### config.mk
export PLATFORM = asap7
export DESIGN_NAME = disp_frame_sequencer_flat
export DESIGN_NICKNAME = d
export VERILOG_FILES = /design/src/rtl/disp_frame_sequencer_if.sv /design/src/rtl/disp_frame_sequencer.sv /design/src/flat_wrapper.sv
export SDC_FILE = /design/constraint.sdc
export NUM_CORES = 1
export LEC_CHECK = 0
export BUFFER_PORTS_ARGS = -buffer_cell BUFx2_ASAP7_75t_R
export CAP_MARGIN = 20
export CORE_MARGIN = 1
export CORE_UTILIZATION = 60
export CORNER = TC
export DETAILED_ROUTE_END_ITERATION = 7
export GPL_TIMING_DRIVEN = 0
export HOLD_SLACK_MARGIN = 10.0
export PLACE_DENSITY = 0.83
export SKIP_LAST_GASP = 1
export SYNTH_ARGS = -nofsm -noshare
export SYNTH_HDL_FRONTEND = slang
export SYNTH_SLANG_ARGS = --single-unit
export TNS_END_PERCENT = 10
### constraint.sdc
# times in ps, capacitances in fF
create_clock -name clk -period 480 [get_ports clk]
set_input_delay 0 -clock clk [delete_from_list [all_inputs] [get_ports clk]]
set_output_delay 0 -clock clk [all_outputs]
set_load 2 [all_outputs]
### src/rtl/disp_frame_sequencer_if.sv
// Bundles the configuration, host handshake and datapath strobe signals of the
// display frame sequencer. The sequencer uses the master view; the host and
// datapath use the slave view.
interface disp_frame_sequencer_if #(
    parameter int CW = 10
);
    logic          enable;
    logic [CW-1:0] cfg_hb;
    logic [CW-1:0] cfg_aip;
    logic [CW-1:0] cfg_vb;
    logic [CW-1:0] cfg_ail;
    logic          fill_done;
    logic          host_buf;
    logic          host_ready;
    logic [CW:0]   px_cnt;
    logic [CW:0]   line_cnt;
    logic          active;
    logic          frame_start;
    logic          re0;
    logic          re1;
    logic          inc_addr0;
    logic          inc_addr1;
    logic          reset_addr0;
    logic          reset_addr1;
    logic          sel_buf0;
    logic          sel_buf1;
    logic          sel_blank;
    logic          underrun;

    modport master (
        input  enable, cfg_hb, cfg_aip, cfg_vb, cfg_ail, fill_done,
        output host_buf, host_ready, px_cnt, line_cnt, active, frame_start,
               re0, re1, inc_addr0, inc_addr1, reset_addr0, reset_addr1,
               sel_buf0, sel_buf1, sel_blank, underrun
    );

    modport slave (
        output enable, cfg_hb, cfg_aip, cfg_vb, cfg_ail, fill_done,
        input  host_buf, host_ready, px_cnt, line_cnt, active, frame_start,
               re0, re1, inc_addr0, inc_addr1, reset_addr0, reset_addr1,
               sel_buf0, sel_buf1, sel_blank, underrun
    );
endinterface

### src/rtl/disp_frame_sequencer.sv
// Display frame sequencer: runs the raster counters, owns the ping-pong
// buffer state (EMPTY/FULL/READING) shared between host fill and display read,
// and produces the read, address and frame-mux strobes for the datapath.
// Frame-level decisions (config latch, buffer pick, release) are all taken on
// the clock edge that enters a frame-start cycle.
module disp_frame_sequencer #(
    parameter int CW = 10
) (
    input logic                    clk,
    input logic                    reset,
    disp_frame_sequencer_if.master bus
);

    typedef enum logic [1:0] {
        BUF_EMPTY   = 2'd0,
        BUF_FULL    = 2'd1,
        BUF_READING = 2'd2
    } buf_state_t;

    localparam logic [CW:0] ONE = (CW+1)'(1);

    buf_state_t    buf_state [2];
    logic          host_buf_q;
    logic          running;
    logic [CW:0]   px_q;
    logic [CW:0]   line_q;
    logic [CW-1:0] hb_q;
    logic [CW-1:0] vb_q;
    logic [CW:0]   len_q;
    logic [CW:0]   height_q;
    logic          rd_valid;
    logic          rd_buf;
    logic          underrun_q;
    logic          frame_start_q;
    logic          rst_addr0_q;
    logic          rst_addr1_q;

    logic          last_px;
    logic          new_frame;
    logic          pick_valid;
    logic          pick_buf;
    logic [CW-1:0] aip_c;
    logic [CW-1:0] ail_c;
    logic [CW:0]   len_next;
    logic [CW:0]   height_next;
    logic          active_c;
    logic          sel0_c;
    logic          sel1_c;

    // Frame boundary detection, clamped config and the buffer pick, all from pre-update registers.
    always_comb begin
        last_px     = (px_q == len_q - ONE);
        new_frame   = !running || (last_px && (line_q == height_q - ONE));
        aip_c       = (bus.cfg_aip == '0) ? CW'(1) : bus.cfg_aip;
        ail_c       = (bus.cfg_ail == '0) ? CW'(1) : bus.cfg_ail;
        len_next    = {1'b0, bus.cfg_hb} + {1'b0, aip_c};
        height_next = {1'b0, bus.cfg_vb} + {1'b0, ail_c};
        pick_valid  = 1'b0;
        pick_buf    = 1'b0;
        if (buf_state[0] == BUF_FULL && buf_state[1] == BUF_FULL) begin
            pick_valid = 1'b1;
            pick_buf   = host_buf_q;
        end else if (buf_state[0] == BUF_FULL) begin
            pick_valid = 1'b1;
            pick_buf   = 1'b0;
        end else if (buf_state[1] == BUF_FULL) begin
            pick_valid = 1'b1;
            pick_buf   = 1'b1;
        end
    end

    // Raster counters, buffer ownership and frame-start strobes.
    always_ff @(posedge clk or posedge reset) begin
        if (reset) begin
            buf_state[0]  <= BUF_EMPTY;
            buf_state[1]  <= BUF_EMPTY;
            host_buf_q    <= 1'b0;
            running       <= 1'b0;
            px_q          <= '0;
            line_q        <= '0;
            hb_q          <= '0;
            vb_q          <= '0;
            len_q         <= ONE;
            height_q      <= ONE;
            rd_valid      <= 1'b0;
            rd_buf        <= 1'b0;
            underrun_q    <= 1'b0;
            frame_start_q <= 1'b0;
            rst_addr0_q   <= 1'b0;
            rst_addr1_q   <= 1'b0;
        end else begin
            frame_start_q <= 1'b0;
            rst_addr0_q   <= 1'b0;
            rst_addr1_q   <= 1'b0;

            // The host only ever writes an EMPTY buffer, so this never collides with the read side.
            if (bus.fill_done && buf_state[host_buf_q] == BUF_EMPTY) begin
                buf_state[host_buf_q] <= BUF_FULL;
                host_buf_q            <= ~host_buf_q;
            end

            if (!bus.enable) begin
                running  <= 1'b0;
                px_q     <= '0;
                line_q   <= '0;
                rd_valid <= 1'b0;
                if (rd_valid) begin
                    buf_state[rd_buf] <= BUF_FULL;
                end
            end else begin
                running <= 1'b1;
                if (new_frame) begin
                    px_q          <= '0;
                    line_q        <= '0;
                    frame_start_q <= 1'b1;
                    hb_q          <= bus.cfg_hb;
                    vb_q          <= bus.cfg_vb;
                    len_q         <= len_next;
                    height_q      <= height_next;
                    if (rd_valid) begin
                        buf_state[rd_buf] <= BUF_EMPTY;
                    end
                    if (pick_valid) begin
                        buf_state[pick_buf] <= BUF_READING;
                        rd_valid            <= 1'b1;
                        rd_buf              <= pick_buf;
                        rst_addr0_q         <= ~pick_buf;
                        rst_addr1_q         <= pick_buf;
                    end else begin
                        rd_valid   <= 1'b0;
                        underrun_q <= 1'b1;
                    end
                end else if (last_px) begin
                    px_q   <= '0;
                    line_q <= line_q + ONE;
                end else begin
                    px_q <= px_q + ONE;
                end
            end
        end
    end

    assign active_c = running && (px_q >= {1'b0, hb_q}) && (line_q >= {1'b0, vb_q});
    assign sel0_c   = active_c && rd_valid && !rd_buf;
    assign sel1_c   = active_c && rd_valid && rd_buf;

    assign bus.host_buf    = host_buf_q;
    assign bus.host_ready  = (buf_state[host_buf_q] == BUF_EMPTY);
    assign bus.px_cnt      = px_q;
    assign bus.line_cnt    = line_q;
    assign bus.active      = active_c;
    assign bus.frame_start = frame_start_q;
    assign bus.re0         = sel0_c;
    assign bus.re1         = sel1_c;
    assign bus.inc_addr0   = sel0_c;
    assign bus.inc_addr1   = sel1_c;
    assign bus.reset_addr0 = rst_addr0_q;
    assign bus.reset_addr1 = rst_addr1_q;
    assign bus.sel_buf0    = sel0_c;
    assign bus.sel_buf1    = sel1_c;
    assign bus.sel_blank   = !(sel0_c || sel1_c);
    assign bus.underrun    = underrun_q;

endmodule

### src/flat_wrapper.sv
// flat-port wrapper written by rule: the top's interface ports become plain ports
module disp_frame_sequencer_flat 
#(
    parameter int CW = 10
)
  (clk, reset, bus_enable, bus_cfg_hb, bus_cfg_aip, bus_cfg_vb, bus_cfg_ail, bus_fill_done, bus_host_buf, bus_host_ready, bus_px_cnt, bus_line_cnt, bus_active, bus_frame_start, bus_re0, bus_re1, bus_inc_addr0, bus_inc_addr1, bus_reset_addr0, bus_reset_addr1, bus_sel_buf0, bus_sel_buf1, bus_sel_blank, bus_underrun);
  disp_frame_sequencer_if #(.CW(CW)) bus_i ();
  input logic clk;
  input logic reset;
  input wire logic [$bits(bus_i.enable)-1:0] bus_enable;
  input wire logic [$bits(bus_i.cfg_hb)-1:0] bus_cfg_hb;
  input wire logic [$bits(bus_i.cfg_aip)-1:0] bus_cfg_aip;
  input wire logic [$bits(bus_i.cfg_vb)-1:0] bus_cfg_vb;
  input wire logic [$bits(bus_i.cfg_ail)-1:0] bus_cfg_ail;
  input wire logic [$bits(bus_i.fill_done)-1:0] bus_fill_done;
  output wire logic [$bits(bus_i.host_buf)-1:0] bus_host_buf;
  output wire logic [$bits(bus_i.host_ready)-1:0] bus_host_ready;
  output wire logic [$bits(bus_i.px_cnt)-1:0] bus_px_cnt;
  output wire logic [$bits(bus_i.line_cnt)-1:0] bus_line_cnt;
  output wire logic [$bits(bus_i.active)-1:0] bus_active;
  output wire logic [$bits(bus_i.frame_start)-1:0] bus_frame_start;
  output wire logic [$bits(bus_i.re0)-1:0] bus_re0;
  output wire logic [$bits(bus_i.re1)-1:0] bus_re1;
  output wire logic [$bits(bus_i.inc_addr0)-1:0] bus_inc_addr0;
  output wire logic [$bits(bus_i.inc_addr1)-1:0] bus_inc_addr1;
  output wire logic [$bits(bus_i.reset_addr0)-1:0] bus_reset_addr0;
  output wire logic [$bits(bus_i.reset_addr1)-1:0] bus_reset_addr1;
  output wire logic [$bits(bus_i.sel_buf0)-1:0] bus_sel_buf0;
  output wire logic [$bits(bus_i.sel_buf1)-1:0] bus_sel_buf1;
  output wire logic [$bits(bus_i.sel_blank)-1:0] bus_sel_blank;
  output wire logic [$bits(bus_i.underrun)-1:0] bus_underrun;
  assign bus_i.enable = bus_enable;
  assign bus_i.cfg_hb = bus_cfg_hb;
  assign bus_i.cfg_aip = bus_cfg_aip;
  assign bus_i.cfg_vb = bus_cfg_vb;
  assign bus_i.cfg_ail = bus_cfg_ail;
  assign bus_i.fill_done = bus_fill_done;
  assign bus_host_buf = bus_i.host_buf;
  assign bus_host_ready = bus_i.host_ready;
  assign bus_px_cnt = bus_i.px_cnt;
  assign bus_line_cnt = bus_i.line_cnt;
  assign bus_active = bus_i.active;
  assign bus_frame_start = bus_i.frame_start;
  assign bus_re0 = bus_i.re0;
  assign bus_re1 = bus_i.re1;
  assign bus_inc_addr0 = bus_i.inc_addr0;
  assign bus_inc_addr1 = bus_i.inc_addr1;
  assign bus_reset_addr0 = bus_i.reset_addr0;
  assign bus_reset_addr1 = bus_i.reset_addr1;
  assign bus_sel_buf0 = bus_i.sel_buf0;
  assign bus_sel_buf1 = bus_i.sel_buf1;
  assign bus_sel_blank = bus_i.sel_blank;
  assign bus_underrun = bus_i.underrun;
  disp_frame_sequencer #(.CW(CW)) u_core (.clk(clk), .reset(reset), .bus(bus_i));
endmodule
==> run metrics, run 1 <==
Die Ht about 14 um; min-delay src bus_cfg_ail[3]; htree depth 3; Hold Path Class primary input to flop; synth unique cells 41; Fmax about 2.1 GHz; RSZ-0062 raised after global routing false; GRT Residual Overflow 0; largest net degree at the start of global routing 33; Post-Synthesis Cells ~620; DRT iter0 DRCs 94; Commonest cells post-synth 76 x DFFASRHQNx1, 67 x INVx1, 57 x NAND2x1; Final ANT Viol Nets 0; Die Area 192 um2; Worst-Skew Late Latency approximately 65 ps; CTS clk-pin slew, worst paths roughly 26 ps; Critical Path Start Type flop; clk sinks 76; row count 43; Critical-path top delay cell DFFASRHQNx1; vias in the first global route ~6000; register share of total power 0.384; nets slightly above 900; RePlAce Congestion approximately 0.54; ys async rst share 1.00; Gate power share 0.411; WHS between 10 and 15 ps; Worst Setup End Kind flop; leakage power approximately 0.078 uW; CP Data Required Time 529 ps; number of synthesized register bits 76; Worst Max-Slew Pin Slew 82.6 ps; share of cells above drive strength 1 0.496; wire per inst around 1.8 um; Antenna Cells 0; Final Hold Fails 0; Power Density roughly 5300 nW/um2; internal power roughly 350 uW; Pins Over Slew Limit 0; total number of yosys warnings 1; die width between 10 and 15 um; vias per cell ~6.7; Synth area leader DFFASRHQNx1; maximum VDD drop approximately 2.2 mV; post-layout min period between 400 and 500 ps; Hold Path Cell Cnt 5; Core ar. ~140 um2; RR Startpoint u_core.len_q[1]; top cells by area, synth DFFASRHQNx1 34%, XNOR2x2 9.5%, NAND2x1 5.9%, OA21x2 5.8%, INVx1 3.5%; kind of critical path flop to flop; Post-Syn Area per Cell roughly 0.14 um2; total number of vias approximately 6500; Critical R2R Capture u_core.hb_q[2]; TritonRoute pass-1 iters 4; Post-CTS Resized 0; Critical path buffers and inverters 5; CTS root buf BUFx4; Final period util 0.972; Tot Pwr between 500 and 600 uW; setup TNS 0 ps; NetSw ~200 uW; Synth Flop Type DFFASRHQNx1; Clock power frac 0.205; R2R depth 13; Mapped Area ~85 um2; design area approximately 100 um2; Starting Density 0.616; normalized max-slew margin 0.742; maximum clock path buffer count 2; worst hold path endpoint u_core.height_q[3]; top-area cell type share of the netlist area 0.341; Port Buffers 70; CTS buffer count 9; DRT Wirelength 1740 um; CP Cell Sequence AND4x1, BUFx3, AND4x1, XNOR2x1, OR4x1, OR5x1, BUFx3, OA31x2, BUFx6f, BUFx6f, NAND2x1, OA21x2, BUFx2; most common cell in the netlist DFFASRHQNx1; Reg2Reg Setup Slack 13 ps; Max Clock Skew 4.85 ps; final setup fails 0; GRT Util Overall 0.112; hpwl dp 1320 um; DRC errors left 0; largest fanout on the critical path 10; CTS tree done; I/O pin cnt 80; Switching Share 0.366; Worst path max stage delay 76 ps; cell family with most CP delay simple AND/OR/NAND/NOR gates; first-pass GRT wire length ~2800 um; Syn-to-layout area delta 24.0%; Seq/Total Area, Yosys 0.341; Finished Core Util 0.764; DP Area just under 100 um2; status finished, final reports clean; CP arrival around 520 ps; max-cap check violation count 0
[sequential cells by signal, summed over array words and instances, names as in the netlist, 4 cells and up]
name                 count
u_core.buf_state         4
u_core.bus.line_cnt     11
u_core.bus.px_cnt       11
u_core.hb_q             10
u_core.height_q         11
u_core.len_q            11
u_core.vb_q             10
[cell families (layout without fill, tap and decap cells)]
kind of cell / Yosys count / after routing / synth area share
XOR/XNOR: 68 / 68 / 0.129
flip-flops: 76 / 76 / 0.341
AO/OA/AOI/OAI: 145 / 145 / 0.207
AND/OR/NAND/NOR: 204 / 204 / 0.219
buffers and inverters: 100 / 286 / 0.0659
adder cells (fa/ha/maj): 22 / 22 / 0.0376
other: 1 / 76 / 0.000517
[per-stage QoR]
stage                     setup WS [ps]  std cells
final                              13.4        963
after global routing               2.59        963
after CTS                          8.28        958
after global placement             35.3        847
after detailed placement           31.8        849
after floorplan                    59.2        691
[power groups by stage]
stage / combinational, uW / sequential, uW / clock (uW)
3_3_place_gp: 199 / 217 / 0
5_1_grt: 238 / 215 / 119
2_1_floorplan: 175 / 213 / 0
3_5_place_dp: 205 / 217 / 0
4_1_cts: 224 / 213 / 114
6_report: 228 / 213 / 114
[routing by layer]
layer | wire length [um] | track usage
M6 | 0 | 0
M3 | 925 | 0.242
M2 | 628 | 0.254
M4 | 144 | 0.0213
M7 | 0 | 0
M5 | 44 | 0.0283
[repair_timing]
action,CTS,global route
setup endpoints to repair,0,15
hold buffers,93,2
hold endpoints to repair,125,2
setup buffers,0,3
[cell usage in the layout, fill, tap and decap left out, drive strengths merged, types with 3 or more instances in the layout]
cell and instances:
AO22 4, NAND2 57, OA31 10, OA22 5, AND4 8, XOR2 16, OAI21 14, AND3 27
AND2 29, TIEHI 76, INV 75, NOR2 14, AOI21 10, OR3 26, XNOR2 52, OA211 11
OR4 11, MAJ 18, FA 4, OR5 3, AO21 27, DFFASRHQN 76, OA21 48, OR2 24
BUF 211, AOI211 5, AO221 4
[layout make-up]
cell class,instances,area (um2)
repair buffers,170,12.9
flip-flops and latches,76,28.8
inverters,68,3.02
clock buffers,9,0.919
plain buffers,32,2.57
well taps,86,2.51
multi-input cells,439,50.1
tie cells,76,3.32
clock inverters,7,0.627
fillers,637,32.5
[worst reg2reg max path: stages (launching register included)]
cell	delay [ps]
DFFASRHQNx1	76
AND4x1	38
BUFx3	26
AND4x1	38
XNOR2x1	11
OR4x1	38
OR5x1	48
BUFx3	27
OA31x2	36
BUFx6f	28
BUFx6f	29
NAND2x1	15
OA21x2	24
BUFx2	17
[how the worst max path moves through the flow]
stage          slack (ps)  depth (start not counted)            endpoint       startpoint
2_1_floorplan          59                         12  u_core.height_q[6]  u_core.len_q[1]
3_3_place_gp           35                         12      u_core.hb_q[2]  u_core.len_q[1]
3_5_place_dp           32                         12      u_core.hb_q[2]  u_core.len_q[1]
4_1_cts                 8                         13      u_core.hb_q[2]  u_core.len_q[1]
5_1_grt                 3                         13      u_core.hb_q[0]  u_core.len_q[1]
6_report               13                         13      u_core.hb_q[2]  u_core.len_q[1]
(Power assumes the default switching activity.)
==> run 2: changes to the inputs <==
GPL_TIMING_DRIVEN = default   (was 0)
==> run 2 against run 1 <==
Sequential power about the same. Sequential share of layout area up 0.73 points. Worst setup slack better by 9.1 ps. Final cell count down 3.6%. Non-clock buffer count down 34. Critical path depth down 3. Combinational power down 4%.
==> run metrics, run 2 (same netlist as run 1, synthesis figures left out) <==
status finished, final reports clean (unchanged); register area 28.8 um2 (unchanged); Clock power frac 0.232 (was 0.205); Reg2Reg Setup Slack 22 ps (was 13 ps); final std cells w/o fill 928 (was 963); CP Data Required Time 527 ps (was 529 ps); Port Buffers 79 (was 70); Power Density 5530 nW/um2 (was 5290 nW/um2); Die Ht 13.9 um (unchanged); hpwl dp 1240 um (was 1320 um); Tot Pwr 564 uW (was 555 uW); worst hold path endpoint u_core.vb_q[0] (was u_core.height_q[3]); Max Clock Skew 4.13 ps (was 4.85 ps); Final Hold Fails 0 (unchanged); maximum VDD drop 2.32 mV (was 2.23 mV); Critical Path Start Type flop (unchanged); Finished Core Util 0.744 (was 0.764); kind of critical path flop to flop (unchanged); final setup fails 0 (unchanged); setup TNS 0 ps (unchanged); area of the multi-input gates 50.1 um2 (unchanged); vias per cell 6.81 (was 6.72); Hold Path Class primary input to flop (unchanged); RSZ-0062 raised after global routing false (unchanged); NetSw 187 uW (was 203 uW); DRT iter0 DRCs 116 (was 94); min-delay src bus_cfg_vb[0] (was bus_cfg_ail[3]); Post-Place Cells 829 (was 849); Worst-Skew Late Latency 63 ps (was 65 ps); nets 886 (was 920); post-layout min period 458 ps (was 467 ps); RR Startpoint u_core.len_q[2] (was u_core.len_q[1]); DRC errors left 0 (unchanged); commonest non-fill, non-tap cell in the layout BUFx2 (unchanged); share of cells above drive strength 1 0.475 (was 0.496); post-CTS setup buffer count 0 (unchanged); Die Area 192 um2 (unchanged); GRT Residual Overflow 0 (unchanged); CP arrival 504 ps (was 516 ps); first-pass GRT wire length 2710 um (was 2840 um); clk sinks 76 (unchanged); Gate power share 0.387 (was 0.411); wire per inst 1.75 um (was 1.81 um); CTS buffer count 9 (unchanged); Hold Path Cell Cnt 5 (unchanged); Worst Max-Slew Pin Slew 216 ps (was 82.6 ps); leakage power 0.0744 uW (was 0.0781 uW); Final ANT Viol Nets 0 (unchanged); vias in the first global route 5933 (was 6116); largest fanout on the critical path 40 (was 10); most frequent cells in the layout 164 x BUFx2, 76 x DFFASRHQNx1, 76 x TIEHIx1 (was 189 x BUFx2, 76 x DFFASRHQNx1, 76 x TIEHIx1); largest net degree at the start of global routing 46 (was 33); row count 43 (unchanged); Final period util 0.953 (was 0.972); die width 13.9 um (unchanged); GRT Util Overall 0.106 (was 0.112); max-cap check violation count 0 (unchanged); Post-CTS Resized 0 (unchanged); Switching Share 0.331 (was 0.366); I/O pin cnt 80 (unchanged); CTS tree done (unchanged); TritonRoute pass-1 iters 4 (unchanged); WHS 13.0 ps (was 10.7 ps); R2R depth 10 (was 13); normalized max-slew margin 0.324 (was 0.742); total number of vias 6322 (was 6468); Syn-to-layout area delta 20.8% (was 24.0%); Worst Setup End Kind flop (unchanged); maximum clock path buffer count 2 (unchanged); CTS clk-pin slew, worst paths 22 ps (was 26 ps); DRT Wirelength 1620 um (was 1740 um); internal power 377 uW (was 352 uW); CTS root buf BUFx4 (unchanged); register share of total power 0.381 (was 0.384); Starting Density 0.616 (unchanged); Hold-fix buffers, CTS 83 (was 93); Fill cells 673 (was 637); Critical R2R Capture u_core.hb_q[5] (was u_core.hb_q[2]); RePlAce Congestion 0.543 (was 0.538); Antenna Cells 0 (unchanged); Pins Over Slew Limit 0 (unchanged); Core ar. 137 um2 (unchanged); Fmax 2.19 GHz (was 2.14 GHz); htree depth 3 (unchanged)
==> run 2: changes by cell type in the layout (fill, tap and decap cells not counted), sizes merged <==
cell	before	now
INV	75	68
BUF	211	183
==> run 2: layer usage <==
| metal | routed length [um] | vias up | global-route usage | share of wire |
|---|---|---|---|---|
| M7 | 0 | - | 0 | 0 |
| M6 | 0 | 0 | 0 | 0 |
| M5 | 48 | 0 | 0.0298 | 0.030 |
| M4 | 148 | 53 | 0.0226 | 0.091 |
| M3 | 832 | 377 | 0.221 | 0.51 |
| M2 | 590 | 3460 | 0.243 | 0.36 |
| M1 | - | 2432 | - | - |
==> run 2: area by class of cell <==
| class | count | share of cell area |
|---|---|---|
| flip-flops and latches | 76 | 0.282 |
| tie cells | 76 | 0.0325 |
| clock buffers | 15 | 0.0186 |
| well taps | 86 | 0.0246 |
| inverters | 68 | 0.0296 |
| multi-input cells | 439 | 0.491 |
| repair buffers | 168 | 0.122 |
==> run 2: power by group through the flow <==
stage,clock (uW),combinational (uW),sequential [uW]
floorplan,0,175,213
detailed placement,0,200,219
finish,131,219,215
CTS,132,218,214
global route,137,229,217
global placement,0,197,218
==> run 2: worst max-delay path by stage <==
stage                                         to             from  slack [ps]
after floorplan               u_core.height_q[6]  u_core.len_q[1]          59
after global placement    u_core.bus.line_cnt[8]  u_core.len_q[2]          44
after detailed placement  u_core.bus.line_cnt[8]  u_core.len_q[0]          39
after CTS                 u_core.bus.line_cnt[8]  u_core.len_q[0]          34
after global routing              u_core.hb_q[5]  u_core.len_q[0]          17
final                             u_core.hb_q[5]  u_core.len_q[2]          22
==> run 2: critical path, stage by stage (launching register included) <==
cell and delay (ps):
DFFASRHQNx1 73, AND4x1 63, AND4x1 42, XNOR2x1 11, OR4x1 38, OR5x1 54
OA31x2 41, BUFx6f 39, NAND2x1 24, OA21x2 25, BUFx2 18
==> run 2: per-stage QoR <==
step                setup WS (ps)  instance area (um2)
global placement             44.2                 94.1
detailed placement           39.2                 94.1
global route                 16.5                  102
finish                       22.5                  102
floorplan                    59.2                 87.8
CTS                          34.3                  102
==> run 3: changes to the inputs <==
BUFFER_PORTS_ARGS = default   (was -buffer_cell BUFx2_ASAP7_75t_R)
CORE_UTILIZATION = 64   (was 60)
DONT_BUFFER_PORTS = 1   (was default)
PLACE_DENSITY = 0.82   (was 0.83)
SKIP_CTS_REPAIR_TIMING = 1   (was default)
==> run 3 against run 2 <==
The flow now finishes with violations (hold timing). Critical path depth stayed put. Sequential share of layout area is 0.24 points higher. Worst setup slack worse by 15 ps. Die area is 5.4% lower. Final area is 0.86% lower. Largest power group unchanged.
==> run metrics, run 3 (same netlist as run 1, synthesis figures left out) <==
I/O pin cnt 80 (unchanged); Core ar. 130 um2 (was 137 um2); die width 13.5 um (was 13.9 um); Die Area 182 um2 (was 192 um2); vias in the first global route 5038 (was 5933); normalized max-slew margin 0.349 (was 0.324); largest net degree at the start of global routing 52 (was 46); worst slack, placed 35.0 ps (was 39.2 ps); CP Data Required Time 528 ps (was 527 ps); DRT Wirelength 1720 um (was 1620 um); total number of vias 6449 (was 6322); kind of critical path flop to flop (unchanged); CTS root buf BUFx4 (unchanged); R2R depth 10 (unchanged); Fmax 2.11 GHz (was 2.19 GHz); Hold Path Cell Cnt 4 (was 5); setup TNS 0 ps (unchanged); Worst-Skew Late Latency 64 ps (was 63 ps); min-delay src bus_cfg_hb[8] (was bus_cfg_vb[0]); Worst Setup End Kind flop (unchanged); Max Clock Skew 4.40 ps (was 4.13 ps); failing checks hold timing; RR Startpoint u_core.len_q[2] (unchanged); WHS -4.43 ps (was 13.0 ps); Worst Max-Slew Pin Slew 208 ps (was 216 ps); CP arrival 521 ps (was 504 ps); GRT Residual Overflow 0 (unchanged); Final Hold Fails 3 (was 0); maximum clock path buffer count 2 (unchanged); post-layout min period 473 ps (was 458 ps); worst hold path endpoint u_core.hb_q[8] (was u_core.vb_q[0]); Critical R2R Capture u_core.len_q[3] (was u_core.hb_q[5]); nets 877 (was 886); clk sinks 76 (unchanged); vias per cell 7.03 (was 6.81); max-cap check violation count 0 (unchanged); row count 42 (was 43); CTS clk-pin slew, worst paths 26 ps (was 22 ps); Syn-to-layout area delta 19.7% (was 20.8%); GRT Util Overall 0.102 (was 0.106); Port Buffers 0 (was 79); Reg2Reg Setup Slack 7 ps (was 22 ps); final setup fails 0 (unchanged); maximum VDD drop 2.13 mV (was 2.32 mV); TritonRoute pass-1 iters 4 (unchanged); Final period util 0.985 (was 0.953); Power Density 5530 nW/um2 (about the same); Starting Density 0.651 (was 0.616); Antenna Cells 0 (unchanged); DP Area 88.4 um2 (was 94.1 um2); share of cells above drive strength 1 0.470 (was 0.475); leakage power 0.0717 uW (was 0.0744 uW); Final WS setup 7.00 ps (was 22.5 ps); first-pass GRT wire length 2430 um (was 2710 um); status complete, but fails checks (was finished, final reports clean); Die Ht 13.5 um (was 13.9 um); most frequent cells in the layout 154 x BUFx2, 76 x DFFASRHQNx1, 76 x TIEHIx1 (was 164 x BUFx2, 76 x DFFASRHQNx1, 76 x TIEHIx1); CTS tree done (unchanged); Final ANT Viol Nets 0 (unchanged); design area 101 um2 (was 102 um2); DRC errors left 0 (unchanged); commonest non-fill, non-tap cell in the layout BUFx2 (unchanged); largest fanout on the critical path 48 (was 40); Hold Path Class primary input to flop (unchanged); Tot Pwr 560 uW (was 564 uW); DRT iter0 DRCs 97 (was 116); wire per inst 1.87 um (was 1.75 um); CTS buffer count 9 (unchanged); Pins Over Slew Limit 0 (unchanged); hpwl dp 1180 um (was 1240 um); htree depth 3 (unchanged); Critical Path Start Type flop (unchanged); RePlAce Congestion 0.567 (was 0.543)
[run 3: routing by layer]
layer,track usage,up-vias,wire [um]
M1,-,2417,-
M2,0.248,3471,595
M3,0.195,504,864
M4,0.0302,57,206
M5,0.0307,0,55
M6,0,0,0
M7,0,-,0
[run 3: worst max-delay path, stage by stage, from the launching register on]
cell         delay, ps
DFFASRHQNx1         74
AND4x1              63
AND4x1              42
XNOR2x1             11
OR4x1               38
OR5x1               53
OA31x2              49
BUFx10              45
AND2x2              34
AOI21x1             13
BUFx2               21
[run 3: layout make-up]
cell class	instances	area (um2)
Clock buffer	10	1.09
Inverter	68	3.02
Multi-Input combinational cell	439	50.1
Sequential cell	76	28.8
Timing Repair Buffer	159	11.8
Fill cell	630	28.6
Clock inverter	6	0.583
Tie cell	76	3.32
Tap cell	84	2.45
[run 3: metrics by stage]
stage / utilization / cells
finish: 0.780 / 918
global route: 0.780 / 918
CTS: 0.694 / 764
detailed placement: 0.681 / 748
global placement: 0.681 / 748
floorplan: - / 691
[run 3: how the worst max path moves through the flow]
stage / from / end / slack, ps
2_1_floorplan: u_core.len_q[1] / u_core.height_q[6] / 59
5_1_grt: u_core.height_q[3] / u_core.len_q[3] / -3
3_5_place_dp: u_core.bus.line_cnt[3] / u_core.len_q[3] / 35
4_1_cts: u_core.len_q[2] / u_core.bus.line_cnt[8] / 34
3_3_place_gp: u_core.height_q[3] / u_core.len_q[3] / 41
6_report: u_core.len_q[2] / u_core.len_q[3] / 7
[run 3: power by group]
part / total, uW / switching [uW] / internal (uW) / leakage, uW
combinational: 226 / 96.4 / 130 / 0.0566
clock: 119 / 71.6 / 47.8 / 0.00203
sequential: 215 / 31.8 / 183 / 0.0130
